This design was run with modified .lib files in place of the original ASAP7 PDK's. Gate delays, capacitances and power were changed (see the excerpt below), so these are not the results of the original ASAP7. The PDK's .lef, .gds and wire RC files are unchanged.

### config.mk
export PLATFORM = asap7
export DESIGN_NAME = cache_req_if
export DESIGN_NICKNAME = d
export VERILOG_FILES = /design/src/rtl/ctrl_types_pkg.sv /design/src/rtl/if_timeout_ctr.sv /design/src/rtl/cache_req_if.sv
export SDC_FILE = /design/constraint.sdc
export NUM_CORES = 1
export LEC_CHECK = 0
export ABC_AREA = 1
export ABC_CLOCK_PERIOD_IN_PS = 630
export BUFFER_PORTS_ARGS = -buffer_cell BUFx3_ASAP7_75t_R
export CAP_MARGIN = 15
export CORE_UTILIZATION = 25
export CORNER = WC
export DETAILED_ROUTE_END_ITERATION = 8
export GPL_ROUTABILITY_DRIVEN = 0
export PLACE_DENSITY = 0.55
export SETUP_SLACK_MARGIN = 20.0
export SLEW_MARGIN = 20
export SYNTH_ARGS = -nofsm -noshare
export SYNTH_HDL_FRONTEND = slang
export SYNTH_SLANG_ARGS = --single-unit
export WC_NLDM_LIB_FILES = /design/modified/asap7sc7p5t_AO_RVT_SS_nldm_211120.lib /design/modified/asap7sc7p5t_INVBUF_RVT_SS_nldm_220122.lib /design/modified/asap7sc7p5t_OA_RVT_SS_nldm_211120.lib /design/modified/asap7sc7p5t_SIMPLE_RVT_SS_nldm_211120.lib /design/modified/asap7sc7p5t_SEQ_RVT_SS_nldm_220123.lib
### constraint.sdc
# times in ps, capacitances in fF
create_clock -name clk -period 630 [get_ports clk]
set_input_delay 126 -clock clk [delete_from_list [all_inputs] [get_ports clk]]
set_output_delay 126 -clock clk [all_outputs]
set_load 0.5 [all_outputs]
### src/rtl/ctrl_types_pkg.sv
// Shared controller types: operation codes, request front-end states and response status codes.
package ctrl_types_pkg;

   // Controller operation input encoding
   typedef enum logic [1:0] {
      NOOP   = 2'd0,
      READ   = 2'd1,
      UPSERT = 2'd2,
      DELETE = 2'd3
   } operation_e;

   // Request front-end states
   typedef enum logic [1:0] {
      IF_IDLE  = 2'd0,
      IF_ISSUE = 2'd1,
      IF_WAIT  = 2'd2,
      IF_RESP  = 2'd3
   } if_state_e;

   // Status returned to the host
   typedef enum logic [1:0] {
      RESP_OK      = 2'd0,
      RESP_ERR     = 2'd1,
      RESP_TIMEOUT = 2'd2,
      RESP_NOACK   = 2'd3
   } resp_status_e;

endpackage

### src/rtl/if_timeout_ctr.sv
// Saturating cycle counter that flags the cycle whose increment reaches TIMEOUT_CYCLES.
// Ports:
//   clk, rst      clock, asynchronous active-high reset
//   clear_i       zero the counter (wins over enable_i)
//   enable_i      count this cycle
//   expired_c_o   combinational: counting this cycle reaches TIMEOUT_CYCLES
module if_timeout_ctr #(
   parameter int unsigned TIMEOUT_CYCLES = 64
) (
   input  logic clk,
   input  logic rst,
   input  logic clear_i,
   input  logic enable_i,
   output logic expired_c_o
);

   localparam int unsigned     CNT_W = $clog2(TIMEOUT_CYCLES + 1);
   localparam logic [CNT_W-1:0] LIMIT = CNT_W'(TIMEOUT_CYCLES);
   localparam logic [CNT_W-1:0] LAST  = CNT_W'(TIMEOUT_CYCLES - 1);

   logic [CNT_W-1:0] count_q;
   logic [CNT_W-1:0] count_d;

   // Next count: clear has priority, saturate at the limit
   always_comb begin
      count_d = count_q;
      if (clear_i) begin
         count_d = '0;
      end else if (enable_i && (count_q != LIMIT)) begin
         count_d = count_q + CNT_W'(1);
      end
   end

   always_ff @(posedge clk or posedge rst) begin
      if (rst) begin
         count_q <= '0;
      end else begin
         count_q <= count_d;
      end
   end

   // This cycle's increment lands on TIMEOUT_CYCLES
   assign expired_c_o = enable_i && (count_q >= LAST);

endmodule

### src/rtl/cache_req_if.sv
// Host-facing request front end of the key/value cache controller.
// Accepts one op/key/value request, issues it to the controller, waits for
// completion (or times out) and returns a registered status/value to the host.
// Ports:
//   clk, rst                         clock, asynchronous active-high reset
//   req_valid_i/req_ready_o          host request handshake
//   req_op_i, req_key_i, req_value_i request payload
//   resp_valid_o/resp_ready_i        host response handshake
//   resp_status_o, resp_value_o      response payload (value only for READ+OK)
//   ctrl_operation_o, ctrl_key_o,
//   ctrl_value_o                     controller command outputs
//   ctrl_busy_i, ctrl_busy_valid_i,
//   ctrl_op_valid_i,
//   ctrl_data_valid_i, ctrl_rdata_i  controller status/data inputs
module cache_req_if
   import ctrl_types_pkg::*;
#(
   parameter int unsigned KEY_WIDTH      = 16,
   parameter int unsigned VAL_WIDTH      = 32,
   parameter int unsigned TIMEOUT_CYCLES = 64
) (
   input  logic                 clk,
   input  logic                 rst,
   input  logic                 req_valid_i,
   output logic                 req_ready_o,
   input  operation_e           req_op_i,
   input  logic [KEY_WIDTH-1:0] req_key_i,
   input  logic [VAL_WIDTH-1:0] req_value_i,
   output logic                 resp_valid_o,
   input  logic                 resp_ready_i,
   output logic [1:0]           resp_status_o,
   output logic [VAL_WIDTH-1:0] resp_value_o,
   output operation_e           ctrl_operation_o,
   output logic [KEY_WIDTH-1:0] ctrl_key_o,
   output logic [VAL_WIDTH-1:0] ctrl_value_o,
   input  logic                 ctrl_busy_i,
   input  logic                 ctrl_busy_valid_i,
   input  logic                 ctrl_op_valid_i,
   input  logic                 ctrl_data_valid_i,
   input  logic [VAL_WIDTH-1:0] ctrl_rdata_i
);

   if_state_e            state_q;
   operation_e           op_q;
   logic [KEY_WIDTH-1:0] key_q;
   logic [VAL_WIDTH-1:0] value_q;
   logic                 resp_valid_q;
   resp_status_e         resp_status_q;
   logic [VAL_WIDTH-1:0] resp_value_q;

   logic ack_c;
   logic done_c;
   logic ctr_clear_c;
   logic ctr_en_c;
   logic expired_c;

   // Controller has taken the op / has returned to idle with the op finished
   assign ack_c  = ctrl_busy_valid_i && ctrl_busy_i;
   assign done_c = ctrl_op_valid_i && ctrl_busy_valid_i && !ctrl_busy_i;

   // Counter restarts on entry to ISSUE and to WAIT; runs while waiting in either
   assign ctr_clear_c = (state_q == IF_IDLE) || ((state_q == IF_ISSUE) && ack_c);
   assign ctr_en_c    = ((state_q == IF_ISSUE) && !ack_c) ||
                        ((state_q == IF_WAIT) && !done_c);

   if_timeout_ctr #(
      .TIMEOUT_CYCLES(TIMEOUT_CYCLES)
   ) u_timeout (
      .clk        (clk),
      .rst        (rst),
      .clear_i    (ctr_clear_c),
      .enable_i   (ctr_en_c),
      .expired_c_o(expired_c)
   );

   // Request/response FSM with registered response payload
   always_ff @(posedge clk or posedge rst) begin
      if (rst) begin
         state_q       <= IF_IDLE;
         op_q          <= NOOP;
         key_q         <= '0;
         value_q       <= '0;
         resp_valid_q  <= 1'b0;
         resp_status_q <= RESP_OK;
         resp_value_q  <= '0;
      end else begin
         unique case (state_q)
            IF_IDLE: begin
               if (req_valid_i) begin
                  op_q    <= req_op_i;
                  key_q   <= req_key_i;
                  value_q <= req_value_i;
                  if (req_op_i == NOOP) begin
                     state_q       <= IF_RESP;
                     resp_valid_q  <= 1'b1;
                     resp_status_q <= RESP_OK;
                     resp_value_q  <= '0;
                  end else begin
                     state_q <= IF_ISSUE;
                  end
               end
            end
            IF_ISSUE: begin
               if (ack_c) begin
                  state_q <= IF_WAIT;
               end else if (expired_c) begin
                  state_q       <= IF_RESP;
                  resp_valid_q  <= 1'b1;
                  resp_status_q <= RESP_NOACK;
                  resp_value_q  <= '0;
               end
            end
            IF_WAIT: begin
               // Completion takes priority over a coincident timeout
               if (done_c) begin
                  state_q      <= IF_RESP;
                  resp_valid_q <= 1'b1;
                  if (op_q == READ) begin
                     resp_status_q <= ctrl_data_valid_i ? RESP_OK : RESP_ERR;
                     resp_value_q  <= ctrl_data_valid_i ? ctrl_rdata_i : '0;
                  end else begin
                     resp_status_q <= RESP_OK;
                     resp_value_q  <= '0;
                  end
               end else if (expired_c) begin
                  state_q       <= IF_RESP;
                  resp_valid_q  <= 1'b1;
                  resp_status_q <= RESP_TIMEOUT;
                  resp_value_q  <= '0;
               end
            end
            IF_RESP: begin
               if (resp_ready_i) begin
                  state_q       <= IF_IDLE;
                  resp_valid_q  <= 1'b0;
                  resp_status_q <= RESP_OK;
                  resp_value_q  <= '0;
               end
            end
            default: begin
               state_q <= IF_IDLE;
            end
         endcase
      end
   end

   // Op is presented only while issuing so the controller is not re-triggered
   assign ctrl_operation_o = (state_q == IF_ISSUE) ? op_q : NOOP;
   assign req_ready_o      = (state_q == IF_IDLE);
   assign resp_valid_o     = resp_valid_q;
   assign resp_status_o    = resp_status_q;
   assign resp_value_o     = resp_value_q;
   assign ctrl_key_o       = key_q;
   assign ctrl_value_o     = value_q;

endmodule

### asap7_excerpts/config.mk
# Excerpt of asap7/config.mk
# A value set with ?= is a default, which the design's own settings replace.
export DONT_USE_CELLS          = *x1p*_ASAP7* *xp*_ASAP7*
export DONT_USE_CELLS          += SDF* ICG*
export IO_PLACER_H             ?= M4
export IO_PLACER_V             ?= M5
export PLACE_DENSITY ?= 0.60
export MIN_ROUTING_LAYER       ?= M2
export MIN_CLK_ROUTING_LAYER   ?= M4
export MAX_ROUTING_LAYER       ?= M7
### asap7_excerpts/tech.lef
# Excerpt of asap7/lef/asap7_tech_1x_201209.lef
LAYER M1
  TYPE ROUTING ;
  DIRECTION VERTICAL ;
  PITCH 0.036 ;
  WIDTH 0.018 ;
END M1
LAYER M2
  TYPE ROUTING ;
  DIRECTION HORIZONTAL ;
  WIDTH 0.018 ;
  PITCH 0.045 0.036 ;
END M2
LAYER M3
  TYPE ROUTING ;
  DIRECTION VERTICAL ;
  PITCH 0.036 ;
  WIDTH 0.018 ;
END M3
LAYER M4
  TYPE ROUTING ;
  DIRECTION HORIZONTAL ;
  PITCH 0.048 ;
  WIDTH 0.024 ;
END M4
LAYER M5
  TYPE ROUTING ;
  DIRECTION VERTICAL ;
  PITCH 0.048 ;
  WIDTH 0.024 ;
END M5
LAYER M6
  TYPE ROUTING ;
  DIRECTION HORIZONTAL ;
  PITCH 0.064 ;
  WIDTH 0.032 ;
END M6
LAYER M7
  TYPE ROUTING ;
  DIRECTION VERTICAL ;
  PITCH 0.064 ;
  WIDTH 0.032 ;
  TYPE ROUTING ;
  DIRECTION VERTICAL ;
END M7
# Excerpt of asap7/lef/asap7sc7p5t_28_R_1x_220121a.lef
SITE asap7sc7p5t
  CLASS CORE ;
  SIZE 0.054 BY 0.270 ;
END asap7sc7p5t
### asap7_excerpts/setRC.tcl
# Excerpt of asap7/setRC.tcl
# kohm/um and fF/um, for estimates until the routed wires are extracted.
set_layer_rc -layer M2 -resistance 4.62311E-02 -capacitance 1.84542E-01
set_layer_rc -layer M3 -resistance 3.63251E-02 -capacitance 1.53955E-01
set_layer_rc -layer M4 -resistance 2.03083E-02 -capacitance 1.89434E-01
set_layer_rc -layer M5 -resistance 1.93005E-02 -capacitance 1.71593E-01
set_layer_rc -layer M6 -resistance 1.18619E-02 -capacitance 1.76146E-01
set_layer_rc -layer M7 -resistance 1.25311E-02 -capacitance 1.47030E-01
set_wire_rc -signal -resistance 3.23151E-02 -capacitance 1.73323E-01
set_wire_rc -clock -resistance 5.13971E-02 -capacitance 1.44549E-01
### asap7_excerpts/modified/cells.lib
/* modified .lib (not the original values) */
/* Excerpt of the modified library that the flow read. It holds, for a selection of cell families,
   the type with the most total area after synthesis of run 1. Some cells of the worst setup path
   after layout of run 1 are included. Delay tables are given for some arcs of that path, cut to the
   rows and columns near its slews and loads. Further tables are examples, with their first few
   index points only. Units and nominal conditions, the same in each file, are given once.
   Everything else is left out. */
/* /design/modified/asap7sc7p5t_AO_RVT_SS_nldm_211120.lib (modified) */
library (asap7sc7p5t_AO_RVT_SS_nldm_211120) {
  delay_model : table_lookup;
  capacitive_load_unit (1,ff);
  leakage_power_unit : "1pW";
  time_unit : "1ps";
  voltage_unit : "1V";
  nom_voltage : 0.63;
  lu_table_template (delay_template_7x7_x1) {
    variable_1 : input_net_transition;
    variable_2 : total_output_net_capacitance;
  }
  cell (AO21x1_ASAP7_75t_R) {
    area : 0.08748;
    leakage_power () {
      value : 1595.57;
    }
    pin (Y) {
      direction : output;
      function : "(A1 * A2) + (B)";
      timing () {
        related_pin : "A1";
        timing_sense : positive_unate;
        timing_type : combinational;
        cell_rise (delay_template_7x7_x1) {
          index_1 ("5, 10, 20");
          index_2 ("0.72, 1.44, 2.88");
          values ( \
            "30.9083, 37.4854, 49.6029", \
            "32.49, 39.071, 51.1867", \
            "35.5491, 42.0872, 54.207" \
          );
        }
      }
    }
    pin (A1) {
      direction : input;
      capacitance : 0.514506;
    }
    pin (A2) {
      direction : input;
      capacitance : 0.528252;
    }
    pin (B) {
      direction : input;
      capacitance : 0.529141;
    }
  }
}
/* /design/modified/asap7sc7p5t_INVBUF_RVT_SS_nldm_220122.lib (modified) */
library (asap7sc7p5t_INVBUF_RVT_SS_nldm_211120) {
  lu_table_template (delay_template_7x7_x1) {
    variable_1 : input_net_transition;
    variable_2 : total_output_net_capacitance;
  }
  power_lut_template (power_template_7x7_x1) {
    variable_1 : input_transition_time;
    variable_2 : total_output_net_capacitance;
  }
  cell (BUFx2_ASAP7_75t_R) {
    area : 0.0729;
    leakage_power () {
      value : 2960.86;
    }
    pin (Y) {
      direction : output;
      function : "A";
    }
    pin (A) {
      direction : input;
      capacitance : 0.43559;
    }
  }
  cell (BUFx3_ASAP7_75t_R) {
    area : 0.08748;
    pin (Y) {
      direction : output;
      function : "A";
      timing () {
        related_pin : "A";
        timing_sense : positive_unate;
        timing_type : combinational;
        cell_fall (delay_template_7x7_x1) {
          index_1 ("40, 80, 160");
          index_2 ("1.44, 2.88");
          values ( \
            "44.447, 48.484", \
            "57.1607, 61.5847", \
            "73.8348, 78.6275" \
          );
        }
      }
    }
    pin (A) {
      direction : input;
      capacitance : 0.505428;
    }
  }
  cell (INVx1_ASAP7_75t_R) {
    area : 0.04374;
    leakage_power () {
      value : 636.442;
    }
    pin (Y) {
      direction : output;
      function : "!A";
      timing () {
        related_pin : "A";
        timing_sense : negative_unate;
        timing_type : combinational;
        cell_rise (delay_template_7x7_x1) {
          index_1 ("5, 10, 20");
          index_2 ("0.72, 1.44");
          values ( \
            "10.1348, 14.9158", \
            "11.9396, 16.7536", \
            "15.5142, 20.4294" \
          );
        }
      }
      internal_power () {
        related_pin : "A";
        rise_power (power_template_7x7_x1) {
          index_1 ("5, 10, 20");
          index_2 ("0.72, 1.44");
          values ( \
            "0.11026, 0.111962", \
            "0.107108, 0.109534", \
            "0.103497, 0.105174" \
          );
        }
      }
    }
    pin (A) {
      direction : input;
      capacitance : 0.509314;
    }
  }
}
/* /design/modified/asap7sc7p5t_OA_RVT_SS_nldm_211120.lib (modified) */
library (asap7sc7p5t_OA_RVT_SS_nldm_211120) {
  lu_table_template (delay_template_7x7_x1) {
    variable_1 : input_net_transition;
    variable_2 : total_output_net_capacitance;
  }
  cell (OAI21x1_ASAP7_75t_R) {
    area : 0.11664;
    leakage_power () {
      value : 2921.09;
    }
    pin (Y) {
      direction : output;
      function : "(!A1 * !A2) + (!B)";
      timing () {
        related_pin : "A1";
        timing_sense : negative_unate;
        timing_type : combinational;
        cell_rise (delay_template_7x7_x1) {
          index_1 ("5, 10, 20");
          index_2 ("0.72, 1.44, 2.88");
          values ( \
            "21.0058, 27.5057, 40.306", \
            "22.9668, 29.4359, 42.3281", \
            "27.1723, 33.6576, 46.5735" \
          );
        }
      }
    }
    pin (A1) {
      direction : input;
      capacitance : 0.98711;
    }
    pin (A2) {
      direction : input;
      capacitance : 0.839392;
    }
    pin (B) {
      direction : input;
      capacitance : 1.12086;
    }
  }
}
/* /design/modified/asap7sc7p5t_SIMPLE_RVT_SS_nldm_211120.lib (modified) */
library (asap7sc7p5t_SIMPLE_RVT_SS_nldm_211120) {
  lu_table_template (delay_template_7x7_x1) {
    variable_1 : input_net_transition;
    variable_2 : total_output_net_capacitance;
  }
  power_lut_template (power_template_7x7_x1) {
    variable_1 : input_transition_time;
    variable_2 : total_output_net_capacitance;
  }
  cell (AND2x4_ASAP7_75t_R) {
    area : 0.1458;
    pin (Y) {
      direction : output;
      function : "(A * B)";
      timing () {
        related_pin : "A";
        timing_sense : positive_unate;
        timing_type : combinational;
        cell_fall (delay_template_7x7_x1) {
          index_1 ("80, 160");
          index_2 ("11.52, 23.04, 46.08");
          values ( \
            "62.6682, 76.5576, 103.363", \
            "78.551, 92.6734, 119.517" \
          );
        }
      }
    }
    pin (A) {
      direction : input;
      capacitance : 0.86706;
    }
    pin (B) {
      direction : input;
      capacitance : 0.832534;
    }
  }
  cell (AND3x1_ASAP7_75t_R) {
    area : 0.08748;
    leakage_power () {
      value : 1718.89;
    }
    pin (Y) {
      direction : output;
      function : "(A * B * C)";
      internal_power () {
        related_pin : "C";
        rise_power (power_template_7x7_x1) {
          index_1 ("5, 10");
          index_2 ("0.72, 1.44, 2.88");
          values ( \
            "0.107425, 0.111417, 0.115522", \
            "0.104862, 0.108765, 0.112866" \
          );
        }
      }
    }
    pin (A) {
      direction : input;
      capacitance : 0.499288;
    }
    pin (B) {
      direction : input;
      capacitance : 0.465131;
    }
    pin (C) {
      direction : input;
      capacitance : 0.464412;
    }
  }
  cell (NAND2x1_ASAP7_75t_R) {
    area : 0.08748;
    leakage_power () {
      value : 979.104;
    }
    pin (Y) {
      direction : output;
      function : "(!A) + (!B)";
      timing () {
        related_pin : "A";
        timing_sense : negative_unate;
        timing_type : combinational;
        cell_rise (delay_template_7x7_x1) {
          index_1 ("5, 10");
          index_2 ("0.72, 1.44, 2.88");
          values ( \
            "21.8895, 28.8303, 42.4196", \
            "24.2939, 31.2943, 44.94" \
          );
        }
      }
    }
    pin (A) {
      direction : input;
      capacitance : 1.13763;
    }
    pin (B) {
      direction : input;
      capacitance : 1.13707;
    }
  }
  cell (NOR2x1_ASAP7_75t_R) {
    area : 0.08748;
    leakage_power () {
      value : 1217.28;
    }
    pin (Y) {
      direction : output;
      function : "(!A * !B)";
      timing () {
        related_pin : "A";
        timing_sense : negative_unate;
        timing_type : combinational;
        cell_rise (delay_template_7x7_x1) {
          index_1 ("5, 10");
          index_2 ("0.72, 1.44");
          values ( \
            "21.0565, 28.0781", \
            "23.521, 30.5947" \
          );
        }
      }
    }
    pin (A) {
      direction : input;
      capacitance : 1.04363;
    }
    pin (B) {
      direction : input;
      capacitance : 1.06078;
    }
  }
  cell (OR4x1_ASAP7_75t_R) {
    area : 0.10206;
    leakage_power () {
      value : 1291.19;
    }
    pin (Y) {
      direction : output;
      function : "(A) + (B) + (C) + (D)";
      timing () {
        related_pin : "A";
        timing_sense : positive_unate;
        timing_type : combinational;
        cell_rise (delay_template_7x7_x1) {
          index_1 ("5, 10, 20");
          index_2 ("0.72, 1.44");
          values ( \
            "16.2399, 20.3508", \
            "17.8186, 21.9303", \
            "20.7972, 24.9175" \
          );
        }
      }
    }
    pin (A) {
      direction : input;
      capacitance : 0.576148;
    }
    pin (B) {
      direction : input;
      capacitance : 0.530275;
    }
    pin (C) {
      direction : input;
      capacitance : 0.526087;
    }
    pin (D) {
      direction : input;
      capacitance : 0.545944;
    }
  }
  cell (TIEHIx1_ASAP7_75t_R) {
    area : 0.04374;
    leakage_power () {
      value : 1.35422;
    }
    pin (H) {
      direction : output;
      function : "1";
    }
  }
  cell (XOR2x2_ASAP7_75t_R) {
    area : 0.16038;
    leakage_power () {
      value : 2699.05;
    }
    pin (Y) {
      direction : output;
      function : "(A * !B) + (!A * B)";
      timing () {
        related_pin : "A";
        timing_sense : positive_unate;
        timing_type : combinational;
        when : "!B";
        cell_rise (delay_template_7x7_x1) {
          index_1 ("5, 10");
          index_2 ("1.44, 2.88");
          values ( \
            "41.7916, 49.5161", \
            "43.6344, 51.3424" \
          );
        }
      }
    }
    pin (A) {
      direction : input;
      capacitance : 0.948926;
    }
    pin (B) {
      direction : input;
      capacitance : 1.00929;
    }
  }
}
/* /design/modified/asap7sc7p5t_SEQ_RVT_SS_nldm_220123.lib (modified) */
library (asap7sc7p5t_SEQ_RVT_SS_nldm_220123) {
  lu_table_template (delay_template_7x7) {
    variable_1 : input_net_transition;
    variable_2 : total_output_net_capacitance;
  }
  power_lut_template (passive_power_template_7x1) {
    variable_1 : input_transition_time;
  }
  cell (DFFASRHQNx1_ASAP7_75t_R) {
    area : 0.37908;
    leakage_power () {
      value : 4885.36;
    }
    pin (QN) {
      direction : output;
      function : "IQN";
      timing () {
        related_pin : "CLK";
        timing_sense : non_unate;
        timing_type : rising_edge;
        cell_fall (delay_template_7x7) {
          index_1 ("20, 40, 80");
          index_2 ("5.76, 11.52");
          values ( \
            "137.777, 172.42", \
            "145.091, 179.771", \
            "156.829, 191.514" \
          );
        }
      }
    }
    pin (CLK) {
      direction : input;
      capacitance : 0.368885;
      internal_power () {
        when : "(!D * !RESETN * !SETN * !QN)";
        rise_power (passive_power_template_7x1) {
          index_1 ("5, 10");
          values ( \
            "0.248354, 0.246514" \
          );
        }
      }
    }
    pin (D) {
      direction : input;
      capacitance : 0.448639;
    }
    pin (RESETN) {
      direction : input;
      capacitance : 0.598421;
    }
    pin (SETN) {
      direction : input;
      capacitance : 0.872448;
    }
    ff (IQN,IQNN) {
      clear : "!SETN";
      clocked_on : "CLK";
      next_state : "!D";
      preset : "!RESETN";
    }
  }
}
(results with the modified .lib)
Use of the excerpt's cells after synthesis of run 1
Cells by type
  DFFASRHQNx1: number 94, area 35.634 um^2
  INVx1: number 142, area 6.211 um^2
  AND3x1: number 64, area 5.599 um^2
  OAI21x1: number 40, area 4.666 um^2
  AO21x1: number 52, area 4.549 um^2
  OR4x1: number 32, area 3.266 um^2
  BUFx2: number 25, area 1.822 um^2
  XOR2x2: number 3, area 0.481 um^2
  AND2x4: number 3, area 0.437 um^2
  NAND2x1: number 3, area 0.262 um^2
  NOR2x1: number 1, area 0.087 um^2
  TIEHIx1: number 1, area 0.044 um^2
  other types (9): number 59, area 5.949 um^2
  total: number 519, area 69.007 um^2

Cell delays on the worst setup path of the routed design of run 1
Extracted parasitics: loads include the wires, and delays are computed at the effective capacitance, not at the whole load.
Start of the path
  path kind: register to output
  clock arrival at the launching flip-flop: 110.6 ps
Arcs
  DFFASRHQNx1: timing arc CLK to QN, transitions rise to fall, input wire delay 0.0 ps, input slew 43.4 ps, load 6.70 fF, cell delay 151.0 ps, arrival at the output 261.6 ps
  AND2x4: timing arc A to Y, transitions fall to fall, input wire delay 1.7 ps, input slew 105.2 ps, load 24.46 fF, cell delay 77.9 ps, arrival at the output 341.2 ps
  BUFx3: timing arc A to Y, transitions fall to fall, input wire delay 10.5 ps, input slew 79.8 ps, load 0.72 fF, cell delay 54.9 ps, arrival at the output 406.6 ps
End of the path
  data arrival time: 406.7 ps
  required time: 504.0 ps
  slack: 97.3 ps

(results with the modified .lib)
==> results.md, run 1 <==
* Top_reg_cell synth: DFFASRHQNx1_ASAP7_75t_R
* Max-cap violation count at 0
* Area used by multi-input combinational logic at 24.4 µm²
* Area of the mapped netlist at 69.0 µm²
* Gates resized, CTS repair at 0
* Cell internal pwr at 0.000410 W
* Vias in the first global route at 5070
* Switching power total at 0.000184 W
* Hpwl dp at 1.22 mm
* Unrepaired setup endpoints after global routing: false
* 1st-iter DRT viols at 110
* Setup TNS after final layout at 0 ps
* Post-layout instance count excluding filler cells at 904
* Final Max Tran Viols at 0
* Clock network latency to the later pin of the worst-skew pair at 114 ps
* Fraction of the yosys area taken by sequential cells at 51.6%
* Data arrival time of the critical path at 407 ps
* Sum of routed wire segments on M2 at 710 µm
* Remaining number of nets flagged by the antenna check after routing at 0
* Num Clock Sinks at 94
* Hold Buf Count CTS at 0
* Final setup violation count at 0
* Routed via count divided by cell count at 5.86
* Result of the run: finished clean
* Reg power frac at 36.2%
* DR WL M3 at 699 µm
* Number of distinct standard cells referenced by the synthesized netlist at 21
* Clock slew at reported path FFs at 50 ps
* Clock Tree Buf Depth at 2
* Startpoint type of the worst setup path: register
* Number of remaining DRC errors at 0
* LEAKAGE at 1370 nW
* Detailed-routed wire length on M4 at 200 µm
* Worst min path class: primary input to async pin
* Power density over cell area at 6460 nW/µm²
* DIE WIDTH at 18.6 µm
* Number of input and output port buffers inserted at 175
* Share of the cycle needed by the critical path after routing at 84.6%
* Net count, final at 868
* Slack of the worst reg-to-reg path at 125 ps
* Number of fillers in the final layout at 1365
* Tightest slew margin relative to the limit at 33.6%
* List of most frequent post-synthesis cells: INVx1_ASAP7_75t_R, DFFASRHQNx1_ASAP7_75t_R, AND3x1_ASAP7_75t_R
* Proportion of netlist area held by the largest area contributor at 51.6%
* Layout Skew at 9.15 ps
* Switching Share at 31.0%
* Element type at the critical path end: output pin
* Global-route wire length before repair at 2.64 mm
* Data required time of the worst path at 504 ps
* Synthesized area per cell at 0.133 µm²
* Achievable clock frequency at 1880 MHz
* Antenna Cells at 0
* Async set or reset register ratio after synthesis at 100%
* Placement row count at 61
* Final routed wirelength across all metal layers at 1.68 mm
* Worst Tran Pin Value at 213 ps
* Buffer type at the clock tree root: BUFx4_ASAP7_75t_R
* IO Count at 176
* Area of the core at 273 µm²
* Clock power frac at 14.4%
* Area enclosed by the die boundary at 346 µm²
* Top cells by area in the synthesized netlist: DFFASRHQNx1_ASAP7_75t_R, INVx1_ASAP7_75t_R, AND3x1_ASAP7_75t_R
* Clock buffers created by TritonCTS at 9
* Clock H-tree levels at 3
* Clock period minus final worst setup slack at 533 ps
* Drt first pass iters at 2
* Layout-stage area growth over the synthesis result at 33.5%
* # placed instances at 889
* Combinational power share at 49.4%
* GRT Overall Usage at 5.96%
* Critical path fanouts, max at 36
* Initial core utilization at 25.3%
* Maximum vdd ir drop at 1710 µV
* Wire per inst at 1.86 µm
* Cell taking the most area after synthesis: DFFASRHQNx1_ASAP7_75t_R
* Die Y at 18.6 µm
* Largest net degree at the start of global routing at 63
* Yosys synthesis warning count at 1
* Sequential cell area in the final layout at 35.6 µm²
* Via total after detailed routing at 5297
* Setup CP Type: register to output pin
* Clock tree from TritonCTS: done
* Overflow left after global routing at 0
* Number of post-CTS setup repair buffers at 0
* Ratio of cells with drive above 1 in the final layout at 30.9%
* Most frequently used cell type in the post-synthesis netlist: INVx1_ASAP7_75t_R
* Cell count after synthesis at 519
* Hold Vio Cnt, Final at 0
* Register bit total from synthesis at 94
kinds of logic after synthesis:
group | count (synthesis) | synth area share [%]
and+or+nand+nor | 141 | 19.0
DFF | 94 | 51.6
buffers and inverters | 174 | 12.9
other | 1 | 0.0634
xor gates and xnor gates | 3 | 0.697
AOI/OAI and AO/OA | 106 | 15.7
layout by cell type (no fill, tap or decap), drive strengths merged:
cell / Yosys / layout
AND3: 64 / 64
DFFASRHQN: 94 / 94
INV: 144 / 148
AO21: 52 / 52
AOI21: 14 / 14
AND2: 20 / 20
OAI21: 40 / 40
XOR2: 3 / 3
BUF: 30 / 196
OR2: 15 / 15
AND4: 2 / 2
OR3: 4 / 4
TIEHI: 1 / 94
OR4: 32 / 32
NOR2: 1 / 1
NAND2: 3 / 3
layer usage:
layer	part of all wire (%)	GRT usage, %	vias to the layer above
M6	0	0	0
M4	12	3.23	73
M1	-	-	2050
M7	0	0	-
M3	42	10.2	314
M5	4.2	1.99	0
M2	42	14.3	2860
final cells by class:
type,count,share of cell area [%]
Sequential cell,94,38.7
Multi-Input combinational cell,250,26.5
Timing Repair Buffer,185,17.8
Inverter,144,6.96
Tie cell,94,4.46
Tap cell,122,3.86
Clock buffer,11,1.36
Clock inverter,4,0.364
worst max-delay path: stages, from the launching register on:
cell,delay [ps]
DFFASRHQNx1_ASAP7_75t_R,151
AND2x4_ASAP7_75t_R,78
BUFx3_ASAP7_75t_R,55
final timing paths:
path / startpoint / endpoint / cells after the start
hold reg to reg: resp_value_o[9]$_DFFE_PP0P_ / resp_value_o[9]$_DFFE_PP0P_ / 1
setup reg to reg: state_q[0]$_DFFE_PP0P_ / resp_value_o[27]$_DFFE_PP0P_ / 7
max in group asynchronous: rst / resp_status_o[1]$_DFFE_PP0P_ / 3
setup / recovery: state_q[0]$_DFFE_PP0P_ / req_ready_o / 2
min in group clk: ctrl_rdata_i[23] / resp_value_o[23]$_DFFE_PP0P_ / 4
hold / removal: rst / resp_value_o[30]$_DFFE_PP0P_ / 2
sequential cells by signal (all words and copies together) (netlist names):
signal / cells
ctrl_value_o: 32
resp_value_o: 32
ctrl_key_o: 16
u_timeout.count_q: 7
op_q: 2
resp_status_o: 2
state_q: 2
resp_valid_o: 1
power groups by stage:
stage / Sequential [W] / Clock (W) / Combinational, W
after floorplan: 0.000215 / 0 / 0.000206
after global placement: 0.000220 / 0 / 0.000299
after detailed placement: 0.000220 / 0 / 0.000298
after CTS: 0.000216 / 0.0000884 / 0.000299
after global routing: 0.000218 / 0.0000927 / 0.000312
final: 0.000216 / 0.0000860 / 0.000294
through the flow:
| stage | util (%) | total power [W] | hold WS, ps | instance area, µm² | setup WS, ps |
|---|---|---|---|---|---|
| after floorplan | - | 0.000421 | 88.4 | 73.1 | 127 |
| after global routing | 33.7 | 0.000623 | 40.0 | 92.1 | 76.0 |
| final | 33.7 | 0.000596 | 44.7 | 92.1 | 97.3 |
| after global placement | 33.2 | 0.000518 | 91.6 | 90.6 | 131 |
| after CTS | 33.7 | 0.000603 | 42.2 | 92.1 | 94.2 |
| after detailed placement | 33.2 | 0.000518 | 91.9 | 90.6 | 126 |
Power figures use the tool's default switching activity.
==> inputs of run 2 (changes only) <==
ABC_CLOCK_PERIOD_IN_PS = 460   (was 630)
PLACE_DENSITY = 0.56   (was 0.55)
clock period = 460 ps   (was 630 ps; I/O delays follow)
(results with the modified .lib)
==> results.md, run 2 (synthesis results as in run 1) <==
* Layout-stage area growth over the synthesis result at 41.1%
* Worst min path class: primary input to register
* Final setup violation count at 38 (+38)
* Number of remaining DRC errors at 0 (unchanged)
* Area of the core at 273 µm² (unchanged)
* Post-layout instance count excluding filler cells at 942 (+4.2%)
* Final Max Tran Viols at 0 (unchanged)
* Initial core utilization at 25.3% (unchanged)
* Data arrival time of the critical path at 378 ps (-29 ps)
* Overflow left after global routing at 0 (unchanged)
* Placement row count at 61 (unchanged)
* Number of cells on the worst reg-to-reg path at 8 (+1)
* Clock Tree Buf Depth at 2 (unchanged)
* Layout Skew at 7.45 ps (-1.70 ps)
* Worst slack at placement at 1.80 ps (-124 ps)
* Setup CP Type: register to output pin
* Clock slew at reported path FFs at 50 ps (about the same)
* Worst Tran Pin Value at 166 ps (-46.3 ps)
* LEAKAGE at 1560 nW (+13%)
* Final routed wirelength across all metal layers at 1.74 mm (+3.6%)
* Violated checks: setup timing
* Antenna Cells at 0 (unchanged)
* # placed instances at 907 (+2.0%)
* Share of the cycle needed by the critical path after routing at 102%
* Vias in the first global route at 5148 (+1.5%)
* Clock H-tree levels at 3 (unchanged)
* Startpoint of the most critical register-to-register path: state_q[0]$_DFFE_PP0P_
* Power density over cell area at 9750 nW/µm² (+51%)
* Net count, final at 905 (+4.3%)
* Number of input and output port buffers inserted at 175 (unchanged)
* Critical path destination: ctrl_operation_o[0]
* Clock network latency to the later pin of the worst-skew pair at 114 ps (about the same)
* Post-placement cell area at 92.5 µm² (+2.1%)
* Num Clock Sinks at 94 (unchanged)
* Slack of the worst reg-to-reg path at -9 ps (-133 ps)
* Tightest slew margin relative to the limit at 48.0% (+14 points)
* Smallest setup slack after layout at -9.59 ps (-107 ps)
* Largest net degree at the start of global routing at 41 (-35%)
* Data required time of the worst path at 368 ps (-136 ps)
* Result of the run: complete, but fails checks
* Achievable clock frequency at 2130 MHz
* Buffer type at the clock tree root: BUFx4_ASAP7_75t_R
* 1st-iter DRT viols at 158 (+44%)
* Worst flop-to-flop path endpoint: resp_value_o[23]$_DFFE_PP0P_
* Via total after detailed routing at 5438 (+2.7%)
* Global-route wire length before repair at 2.69 mm (+1.9%)
* GRT Overall Usage at 6.16% (+0.20 points)
* Overall power at 0.000950 W (+60%)
* Routed via count divided by cell count at 5.77 (-1.5%)
* Max-cap violation count at 0 (unchanged)
* Clock period minus final worst setup slack at 470 ps
* Maximum vdd ir drop at 2330 µV (+36%)
* Leading cell type in the layout, fill and taps excluded: BUFx3_ASAP7_75t_R
* Remaining number of nets flagged by the antenna check after routing at 0 (unchanged)
* Setup TNS after final layout at -178 ps (-178 ps)
* Startpoint type of the worst setup path: register
* Area enclosed by the die boundary at 346 µm² (unchanged)
* Unrepaired setup endpoints after global routing: true
* Clock tree from TritonCTS: done
* IO Count at 176 (unchanged)
* Die Y at 18.6 µm (unchanged)
* Element type at the critical path end: output pin
* Post-layout instance area at 97.4 µm² (+5.7%)
* Ratio of cells with drive above 1 in the final layout at 34.4% (+3.4 points)
* Startpoint of the worst setup timing path: state_q[0]$_DFFE_PP0P_
* Critical path fanouts, max at 3 (-92%)
* DIE WIDTH at 18.6 µm (unchanged)
* Hpwl dp at 1.26 mm (+3.5%)
* Drt first pass iters at 2 (unchanged)
* Commonest cells after routing, fill and taps aside: BUFx3_ASAP7_75t_R, INVx1_ASAP7_75t_R, DFFASRHQNx1_ASAP7_75t_R, TIEHIx1_ASAP7_75t_R, AND3x1_ASAP7_75t_R
* Wire per inst at 1.85 µm (-0.60%)
* Hold Vio Cnt, Final at 0 (unchanged)
* Clock buffers created by TritonCTS at 9 (unchanged)
run 2: timing repair:
item / 4_1_cts / 5_1_grt
endpoints found under the setup margin: 45 / 51
pin swaps: 8 / 10
setup buffers: 10 / 3
cloned: 5 / 0
hold endpoints to repair: 35 / 0
hold buffers: 1 / 0
resized for setup: 20 / 10
run 2: power by group:
part           internal, W  switching, W  leakage (nW)
combinational     0.000321      0.000193          1260
sequential        0.000272     0.0000181           240
clock            0.0000868     0.0000564          55.4
run 2: how the worst min path moves through the flow:
stage,startpoint,to,slack [ps],depth (start not counted)
after floorplan,resp_value_o[5]$_DFFE_PP0P_,resp_value_o[5]$_DFFE_PP0P_,88,1
after global placement,resp_value_o[4]$_DFFE_PP0P_,resp_value_o[4]$_DFFE_PP0P_,92,1
after detailed placement,resp_value_o[23]$_DFFE_PP0P_,resp_value_o[23]$_DFFE_PP0P_,92,1
after CTS,ctrl_rdata_i[7],resp_value_o[7]$_DFFE_PP0P_,9,4
after global routing,ctrl_rdata_i[8],resp_value_o[8]$_DFFE_PP0P_,6,4
final,ctrl_rdata_i[31],resp_value_o[31]$_DFFE_PP0P_,18,4
run 2: area by class of cell:
type / instances / area, µm²
clock buffer: 15 / 1.95
timing repair buffer: 221 / 20.9
tap: 122 / 3.56
sequential: 94 / 35.6
inverter: 144 / 6.46
clock inverter: 1 / 0.0729
tie: 94 / 4.11
multi-input combinational: 251 / 24.7
fill: 1405 / 176
run 2: layer usage:
layer,global-route usage (%),wire (µm),vias up
M1,-,-,2126
M2,14.8,718,2920
M3,10.4,720,312
M4,3.70,229,80
M5,1.90,70,0
M6,0,0,0
M7,0,0,-
run 2: critical path: stages (launching register included):
cell	delay, ps
DFFASRHQNx1_ASAP7_75t_R	113
BUFx6f_ASAP7_75t_R	46
INVx4_ASAP7_75t_R	12
BUFx6f_ASAP7_75t_R	27
AND3x1_ASAP7_75t_R	34
BUFx3_ASAP7_75t_R	31
run 2: stage by stage:
step           hold slack, ps  util [%]
2_1_floorplan            88.4         -
3_3_place_gp             91.6      33.9
3_5_place_dp             91.9      33.9
4_1_cts                  9.37      35.4
5_1_grt                  5.93      35.7
6_report                 17.6      35.7
==> inputs of run 3 (changes only) <==
CORE_ASPECT_RATIO = 1.75   (was not set)
PLACE_DENSITY = 0.58   (was 0.56)
(results with the modified .lib)
==> results.md, run 3 (synthesis results as in run 1) <==
* Leading cell type in the layout, fill and taps excluded: BUFx3_ASAP7_75t_R
* Largest net degree at the start of global routing at 52 (+27%)
* LEAKAGE at 1520 nW (-2.0%)
* Buffer type at the clock tree root: BUFx8_ASAP7_75t_R
* Overflow left after global routing at 0 (unchanged)
* Sum of routed wire segments on M2 at 605 µm (-16%)
* GRT Overall Usage at 6.19% (+0.032 points)
* Hold Buf Count CTS at 0 (-1)
* Startpoint type of the worst setup path: register
* Final-layout worst hold slack at 29.0 ps (+11.4 ps)
* Slack of the worst reg-to-reg path at 10 ps (+18 ps)
* Startpoint of the worst setup timing path: state_q[0]$_DFFE_PP0P_
* Post-layout utilization of the core at 35.6% (-0.091 points)
* Share of the cycle needed by the critical path after routing at 97.9% (-4.2 points)
* Critical path fanouts, max at 8 (+5)
* Data arrival time of the critical path at 510 ps (+133 ps)
* Final routed wirelength across all metal layers at 1.75 mm (+0.35%)
* Hpwl dp at 1.30 mm (+2.6%)
* Final setup violation count at 0 (-100%)
* IO Count at 176 (unchanged)
* 1st-iter DRT viols at 136 (-14%)
* Clock Tree Buf Depth at 2 (unchanged)
* Layout-stage area growth over the synthesis result at 41.3% (about the same)
* Number of input and output port buffers inserted at 175 (unchanged)
* Num Clock Sinks at 94 (unchanged)
* Unrepaired setup endpoints after global routing: true
* Layout Skew at 6.27 ps (-1.18 ps)
* Hold Vio Cnt, Final at 0 (unchanged)
* Commonest cells after routing, fill and taps aside: BUFx3_ASAP7_75t_R, INVx1_ASAP7_75t_R, DFFASRHQNx1_ASAP7_75t_R, TIEHIx1_ASAP7_75t_R, AND3x1_ASAP7_75t_R
* Worst Tran Pin Value at 206 ps (+39.3 ps)
* Clock period minus final worst setup slack at 450 ps (-19.4 ps)
* Detailed-routed wire length on M4 at 169 µm (-26%)
* Vias in the first global route at 5299 (+2.9%)
* Clock tree from TritonCTS: done
* Clock H-tree levels at 3 (unchanged)
* Achievable clock frequency at 2220 MHz (+4.3%)
* DIE WIDTH at 14.6 µm (-22%)
* Clock network latency to the later pin of the worst-skew pair at 97 ps (-17 ps)
* Net count, final at 889 (-1.8%)
* Element type at the critical path end: register
* Tightest slew margin relative to the limit at 35.7% (-12 points)
* Final Max Tran Viols at 0 (unchanged)
* Worst min path class: primary input to async pin
* Setup CP Type: register to register
* # placed instances at 934 (+3.0%)
* Data required time of the worst path at 520 ps (+152 ps)
* Ratio of cells with drive above 1 in the final layout at 33.2% (-1.2 points)
* Initial core utilization at 25.2% (-0.087 points)
* Max-cap violation count at 0 (unchanged)
* Wire per inst at 1.81 µm (-2.1%)
* Via total after detailed routing at 5320 (-2.2%)
* Area of the core at 274 µm² (+0.35%)
* Post-layout instance count excluding filler cells at 966 (+2.5%)
* DR WL M3 at 862 µm (+20%)
* Clock buffers created by TritonCTS at 9 (unchanged)
* Maximum vdd ir drop at 2530 µV (+8.7%)
* Drt first pass iters at 4 (+2)
* Post-placement cell area at 92.3 µm² (-0.20%)
* Routed via count divided by cell count at 5.51 (-4.6%)
* Startpoint of the most critical register-to-register path: state_q[0]$_DFFE_PP0P_
* Area enclosed by the die boundary at 349 µm² (+0.75%)
* Antenna Cells at 0 (unchanged)
* Power density over cell area at 9740 nW/µm² (-0.11%)
* Result of the run: finished clean
* Number of remaining DRC errors at 0 (unchanged)
* Placement row count at 81 (+33%)
* Die Y at 24.0 µm (+29%)
* Remaining number of nets flagged by the antenna check after routing at 0 (unchanged)
* Post-layout instance area at 97.5 µm² (about the same)
* Clock slew at reported path FFs at 31 ps (-19 ps)
* Global-route wire length before repair at 2.71 mm (+0.78%)
==> run 3: changes by cell type in the layout (fill, tap and decap cells not counted) <==
cell / before / now
INVx1_ASAP7_75t_R: 138 / 137
INVx3_ASAP7_75t_R: 2 / 3
BUFx12f_ASAP7_75t_R: 4 / 6
INVx4_ASAP7_75t_R: 2 / 1
BUFx8_ASAP7_75t_R: 4 / 10
BUFx4_ASAP7_75t_R: 11 / 0
BUFx3_ASAP7_75t_R: 198 / 190
INVx5_ASAP7_75t_R: 0 / 3
BUFx2_ASAP7_75t_R: 2 / 0
INVx2_ASAP7_75t_R: 3 / 5
INVx6_ASAP7_75t_R: 0 / 1
BUFx6f_ASAP7_75t_R: 17 / 9
==> run 3: area by class of cell <==
cell class                      count  area, µm²
Clock buffer                       10       1.75
Clock inverter                      6      0.539
Fill cell                        1399        177
Inverter                          144       6.47
Multi-Input combinational cell    251       24.7
Sequential cell                    94       35.6
Tap cell                          162       4.72
Tie cell                           94       4.11
Timing Repair Buffer              205       19.5
==> run 3: report_power, final <==
part           leakage [nW]  internal, W  switching [W]
Clock                  59.8    0.0000883      0.0000630
Sequential              240     0.000274      0.0000187
Combinational          1220     0.000314       0.000191
Total                  1520     0.000675       0.000273
==> run 3: path summary, 6_finish.rpt <==
kind | to | cells past startpoint
max | resp_value_o[30]$_DFFE_PP0P_ | 10
min | ctrl_value_o[4]$_DFFE_PP0P_ | 2
max reg2reg | resp_value_o[30]$_DFFE_PP0P_ | 10
min reg2reg | resp_value_o[11]$_DFFE_PP0P_ | 1
max in group asynchronous | u_timeout.count_q[0]$_DFFE_PP0P_ | 3
min in group clk | resp_value_o[7]$_DFFE_PP0P_ | 4
==> run 3: metal layers <==
| metal | track usage, % | part of all wire (%) | vias up |
|---|---|---|---|
| M1 | - | - | 2094 |
| M2 | 11.6 | 35 | 2867 |
| M3 | 12.6 | 49 | 273 |
| M4 | 3.29 | 9.7 | 82 |
| M5 | 2.94 | 6.2 | 2 |
| M6 | 0 | 0 | 2 |
| M7 | 0 | 0 | - |
==> run 3: through the flow <==
stage               setup slack [ps]  power (W)  setup TNS, ps
finish                          9.82   0.000950              0
global route                   -4.52   0.000987          -25.6
CTS                             9.28   0.000948              0
detailed placement              3.83   0.000720              0
global placement                12.6   0.000719              0
floorplan                       23.5   0.000577              0
==> run 3: timing repair <==
action	CTS	global route
setup buffers	9	3
cloned	4	0
resized for setup	23	5
pin swaps	16	8
endpoints found under the setup margin	43	51
==> run 3: worst max-delay path: stages (launching register included) <==
cell and delay, ps:
DFFASRHQNx1_ASAP7_75t_R 110, BUFx6f_ASAP7_75t_R 51, INVx5_ASAP7_75t_R 14, AND2x4_ASAP7_75t_R 31, AND2x4_ASAP7_75t_R 27, OR2x2_ASAP7_75t_R 22
OR2x6_ASAP7_75t_R 24, AOI21x1_ASAP7_75t_R 16, BUFx6f_ASAP7_75t_R 45, BUFx12f_ASAP7_75t_R 40, OAI21x1_ASAP7_75t_R 27
